$ cat src/rtl/frame_mem_pkg.sv
// Shared definitions for the frame memory arbiter: requester IDs,
// default bus widths and the round-robin pointer encoding.
package frame_mem_pkg;

    localparam int DEF_ADDR_W = 16;
    localparam int DEF_DATA_W = 8;

    localparam logic [1:0] REQ_NONE = 2'd0;
    localparam logic [1:0] REQ_CAM  = 2'd1;
    localparam logic [1:0] REQ_FLT  = 2'd2;
    localparam logic [1:0] REQ_HOST = 2'd3;

    typedef enum logic {
        RR_FLT  = 1'b0,
        RR_HOST = 1'b1
    } rr_ptr_e;

endpackage

$ cat src/rtl/starve_counter.sv
// Counts consecutive blocked cycles of one low-priority requester and
// flags it once the wait limit is reached.
module starve_counter #(
    parameter int MAX_WAIT = 15
) (
    input  logic clk,
    input  logic erst,
    input  logic req,
    input  logic gnt,
    output logic starved
);

    localparam logic [7:0] LIMIT = 8'(MAX_WAIT);

    logic [7:0] r_cnt;

    always_ff @(posedge clk) begin
        if (erst) begin
            r_cnt <= '0;
        end else if (!req || gnt) begin
            r_cnt <= '0;
        end else if (r_cnt != LIMIT) begin
            r_cnt <= r_cnt + 8'd1;
        end
    end

    assign starved = (r_cnt == LIMIT);

endmodule

$ cat src/rtl/frame_mem_arbiter.sv
// Single-port frame BRAM arbiter: camera first, filter/host round-robin,
// with a one-cycle starvation pre-emption of the camera.
module frame_mem_arbiter
    import frame_mem_pkg::*;
#(
    parameter int ADDR_W   = DEF_ADDR_W,
    parameter int DATA_W   = DEF_DATA_W,
    parameter int MAX_WAIT = 15
) (
    input  logic              clk,
    input  logic              erst,
    input  logic              cam_req,
    input  logic [ADDR_W-1:0] cam_addr,
    input  logic [DATA_W-1:0] cam_wdata,
    output logic              cam_gnt,
    input  logic              flt_req,
    input  logic              flt_we,
    input  logic [ADDR_W-1:0] flt_addr,
    input  logic [DATA_W-1:0] flt_wdata,
    output logic              flt_gnt,
    output logic              flt_rvalid,
    output logic [DATA_W-1:0] flt_rdata,
    input  logic              host_req,
    input  logic [ADDR_W-1:0] host_addr,
    output logic              host_gnt,
    output logic              host_rvalid,
    output logic [DATA_W-1:0] host_rdata,
    output logic              mem_en,
    output logic              mem_we,
    output logic [ADDR_W-1:0] mem_addr,
    output logic [DATA_W-1:0] mem_wdata,
    input  logic [DATA_W-1:0] mem_rdata,
    output logic              busy
);

    rr_ptr_e    r_ptr;
    logic       r_flt_rvalid;
    logic       r_host_rvalid;

    logic       w_flt_starved;
    logic       w_host_starved;
    logic       w_flt_hungry;
    logic       w_host_hungry;
    logic [1:0] w_rr_pick;
    logic [1:0] w_sel;

    starve_counter #(
        .MAX_WAIT (MAX_WAIT)
    ) u_flt_starve (
        .clk     (clk),
        .erst    (erst),
        .req     (flt_req),
        .gnt     (flt_gnt),
        .starved (w_flt_starved)
    );

    starve_counter #(
        .MAX_WAIT (MAX_WAIT)
    ) u_host_starve (
        .clk     (clk),
        .erst    (erst),
        .req     (host_req),
        .gnt     (host_gnt),
        .starved (w_host_starved)
    );

    // A saturated count only matters while the requester is still asking.
    assign w_flt_hungry  = w_flt_starved & flt_req;
    assign w_host_hungry = w_host_starved & host_req;
    assign w_rr_pick     = (r_ptr == RR_HOST) ? REQ_HOST : REQ_FLT;

    always_comb begin
        w_sel = REQ_NONE;
        if (erst) begin
            w_sel = REQ_NONE;
        end else if (w_flt_hungry && w_host_hungry) begin
            w_sel = w_rr_pick;
        end else if (w_flt_hungry) begin
            w_sel = REQ_FLT;
        end else if (w_host_hungry) begin
            w_sel = REQ_HOST;
        end else if (cam_req) begin
            w_sel = REQ_CAM;
        end else if (flt_req && host_req) begin
            w_sel = w_rr_pick;
        end else if (flt_req) begin
            w_sel = REQ_FLT;
        end else if (host_req) begin
            w_sel = REQ_HOST;
        end
    end

    assign cam_gnt  = (w_sel == REQ_CAM);
    assign flt_gnt  = (w_sel == REQ_FLT);
    assign host_gnt = (w_sel == REQ_HOST);

    always_comb begin
        mem_en    = 1'b0;
        mem_we    = 1'b0;
        mem_addr  = '0;
        mem_wdata = '0;
        unique case (w_sel)
            REQ_CAM: begin
                mem_en    = 1'b1;
                mem_we    = 1'b1;
                mem_addr  = cam_addr;
                mem_wdata = cam_wdata;
            end
            REQ_FLT: begin
                mem_en    = 1'b1;
                mem_we    = flt_we;
                mem_addr  = flt_addr;
                mem_wdata = flt_wdata;
            end
            REQ_HOST: begin
                mem_en    = 1'b1;
                mem_addr  = host_addr;
            end
            default: begin
            end
        endcase
    end

    always_ff @(posedge clk) begin
        if (erst) begin
            r_ptr <= RR_FLT;
        end else if (flt_gnt) begin
            r_ptr <= RR_HOST;
        end else if (host_gnt) begin
            r_ptr <= RR_FLT;
        end
    end

    always_ff @(posedge clk) begin
        if (erst) begin
            r_flt_rvalid  <= 1'b0;
            r_host_rvalid <= 1'b0;
        end else begin
            r_flt_rvalid  <= flt_gnt & ~flt_we;
            r_host_rvalid <= host_gnt;
        end
    end

    // Masking with erst drops a read return that lands in a reset cycle.
    assign flt_rvalid  = r_flt_rvalid & ~erst;
    assign host_rvalid = r_host_rvalid & ~erst;
    assign flt_rdata   = flt_rvalid ? mem_rdata : '0;
    assign host_rdata  = host_rvalid ? mem_rdata : '0;

    assign busy = (cam_req | flt_req | host_req) & ~erst;

endmodule

$ cat config.mk
export PLATFORM = ihp-sg13g2
export DESIGN_NAME = frame_mem_arbiter
export DESIGN_NICKNAME = d
export VERILOG_FILES = /design/src/rtl/frame_mem_pkg.sv /design/src/rtl/starve_counter.sv /design/src/rtl/frame_mem_arbiter.sv
export SDC_FILE = /design/constraint.sdc
export NUM_CORES = 1
export LEC_CHECK = 0
export BUFFER_PORTS_ARGS = -buffer_cell sg13g2_buf_2
export CAP_MARGIN = 15
export CORE_AREA = 20 20 112 115
export CTS_CLUSTER_SIZE = 7
export DETAILED_ROUTE_END_ITERATION = 16
export DIE_AREA = 0 0 132 135
export PLACE_DENSITY_LB_ADDON = 0.12
export SKIP_LAST_GASP = 1
export SYNTH_ARGS = -nofsm -noshare
export SYNTH_HDL_FRONTEND = slang
export SYNTH_SLANG_ARGS = --single-unit
$ cat constraint.sdc
create_clock -name clk -period 1.4 [get_ports clk]
set_clock_uncertainty 0.2 [all_clocks]
set_input_delay 0.07 -clock clk [delete_from_list [all_inputs] [get_ports clk]]
set_output_delay 0.07 -clock clk [all_outputs]
set_load 0.02 [all_outputs]
==> impl_metrics.yaml <==
clocking:
  htreeDepth: 2
  cts_buffers: 5
  clk_latency_ns: 0.19
  cts_root_buf: "buf_4"
  cts_buffer_depth: 2
  clk_pin_slew_ns: 0.04
  clkSinkCount: 19
  tritoncts: "built"
grt:
  grt_pass1_wl_um: 13300
  grt_max_degree: 9
  grt_pass1_vias: 2142
  grt-ovfl-total: 0
  grtUsageTotal_pct: 6.78
  antenna_found_initial: 0
logic_synthesis:
  yosys_warnings: 1
  ys_dominant_reg_cell: "dfrbpq_1"
  ys_seq_area_share_pct: 32.2
  synthDistinctLibCells: 29
  synth_common_cells: "34 x and2_1, 29 x o21ai_1, 28 x inv_1, 19 x dfrbpq_1"
  synth_top_area_share_pct: 32.2
  synth_area_leaders: "dfrbpq_1 32%, and2_1 11%, o21ai_1 9.1%, a22oi_1 6.8%, inv_1 5.3%"
  yosysMostFrequentCell: "and2_1"
  netlist_area_um2: 2890
  synth-seq-cells: 19
  synth_area_per_cell_um2: 12.7
  netlist_instances: 227
  yosys.area.top_type: "dfrbpq_1"
pwr:
  cell_internal_pwr_uw: 1060
  switching_share_pct: 20.9
  p_clk_share_pct: 20.4
  ir_worst_vdd_mv: 3.66
  comb_power_share_pct: 23.7
  power_switching_uw: 280
  p_seq_share_pct: 55.9
  leakage_uw: 0.251
  cellPowerDensity_nw_per_um2: 278
placed_design:
  dp_hpwl_um: 7790
  routabilityCongestion: 0.608
  io_buffers: 125
  dp_cells: 411
sta:
  worst_pin_slew_ns: 0.212
  finalSetupViolations: 44
  hold_viol_final: 0
  slew_headroom_pct: 91.5
  min_period_ns: 1.71
  min_period_over_period_pct: 122
  fanout_violations: 0
  max_freq_ghz: 0.586
  drv_slew: 0
  hold_slack_ns: 0.0238
  rsz0062_at_grt: "true"
  timing.final.ws_setup_ns: -0.306
setup_path:
  crit_type: "register to output pin"
  setup.worst_path.end_class: "output pin"
  critPathArrivalTime_ns: 1.44
  crit_path_start_kind: "register"
  worst-r2r-setup-slack_ns: -0.04
  critPathRequiredTime_ns: 1.13
  path_max_fanout: 7
finish:
  area_growth_pct: 66.3
  num_antenna_cells: 0
  finalNonFillerCells: 437
  drive_gt1_share_pct: 37.5
  final_nets: 514
route:
  antenna_left: 0
  vias_per_cell: 4.89
  drt-initial-drc-count: 99
  wl_um: 9100
  drc_errors: 0
  avgRoutedWirePerCell_um: 20.8
  num_vias: 2136
  dr.pass1.iters: 4
floorplan:
  n_tap_cell: 0
  die_width_um: 132
  core_area_um2: 8320
  fp.dieH_um: 135
  boundaryPins: 126
  dieArea_um2: 17800
  rows: 24
  initial_utilization_pct: 34.7
run_status:
  status: "finished, violations left"
  violations: "setup timing"
job:
  cap_violations: 0
worst_hold_path:
  hp-class: "primary input to register"
[cells in the final DEF, fill, tap and decap left out, types with 2 or more instances in the layout]
cell	instances
and2_1	33
xor2_1	8
o21ai_1	29
nand3_1	6
inv_1	29
nor4_1	3
buf_1	52
a22oi_1	18
nand2_1	13
nor4_2	2
buf_4	8
nor2b_1	4
tiehi	19
buf_8	5
nor2_1	18
a21o_1	2
nor3_2	2
buf_2	134
nand2b_1	3
nand4_1	6
nor3_1	6
dfrbpq_2	7
dlygate4sd3_1	4
dfrbpq_1	12
a21oi_1	3
[sequential cells by signal, summed over array words and instances (netlist names)]
register             flops
u_flt_starve.r_cnt       8
u_host_starve.r_cnt      8
r_flt_rvalid             1
r_host_rvalid            1
r_ptr                    1
[metal layers]
layer	GRT usage (%)	wire [µm]
Metal2	17.1	4990
Metal3	10.9	3900
Metal4	0	202
Metal5	0	0
[area by class of cell]
cell class | count | area (µm²)
fill | 486 | 3510
timing repair buffer | 197 | 1850
multi-input combinational | 165 | 1620
sequential | 19 | 943
inverter | 29 | 163
tie | 19 | 138
clock buffer | 7 | 87.1
clock inverter | 1 | 5.44
[cell families (layout without fill, tap and decap cells)]
kind of cell	count (synthesis)	after routing	synth area share, %
compound gates	54	54	18.5
xor+xnor	8	8	4.02
buf+inv	42	234	12.2
flops	19	19	32.2
other cells	1	19	0.251
simple gates	103	103	32.8
[power groups by stage]
| stage | Sequential, µW | Clock [µW] | Combinational (µW) |
|---|---|---|---|
| floorplan | 756 | 0 | 142 |
| global placement | 756 | 0 | 284 |
| detailed placement | 755 | 0 | 286 |
| CTS | 747 | 282 | 310 |
| global route | 747 | 306 | 342 |
| finish | 747 | 273 | 316 |
[through the flow]
step / worst slack, ns / total power, µW / area (µm²) / utilization (%) / TNS, ns
after global placement: -0.110 / 1040 / 4410 / 53.0 / -2.51
after global routing: -0.422 / 1390 / 4800 / 57.8 / -12.83
after floorplan: -0.147 / 898 / 3040 / - / -3.23
final: -0.306 / 1340 / 4800 / 57.8 / -8.09
after CTS: -0.318 / 1340 / 4730 / 56.8 / -7.93
after detailed placement: -0.162 / 1040 / 4410 / 53.0 / -3.84
[path summary, 6_finish.rpt]
check,endpoint,start,cells past startpoint
hold / removal,u_flt_starve.r_cnt[2]$_SDFFE_PP0P_,flt_req,4
hold reg to reg,u_host_starve.r_cnt[7]$_SDFFE_PP0P_,u_host_starve.r_cnt[7]$_SDFFE_PP0P_,3
setup reg to reg,r_ptr$_SDFFE_PP0P_,u_flt_starve.r_cnt[5]$_SDFFE_PP0P_,8
setup / recovery,mem_addr[15],u_host_starve.r_cnt[3]$_SDFFE_PP0P_,7
[worst max-delay path, cell delays in order, from the launching register on]
cell and delay (ns):
dfrbpq_1 0.18, and4_2 0.21, nand4_1 0.14, a221oi_1 0.21, or2_2 0.19, buf_4 0.13
o21ai_1 0.07, buf_2 0.11
[what timing repair did]
| action | 4_1_cts | 5_1_grt |
|---|---|---|
| pin swaps | 3 | 3 |
| setup buffers | 10 | 4 |
| hold endpoints to repair | 2 | 0 |
| setup endpoints to repair | 38 | 46 |
| gates resized for setup | 10 | 7 |
| hold buffers | 4 | 0 |
| cloned | 0 | 0 |
(Power assumes the default switching activity.)
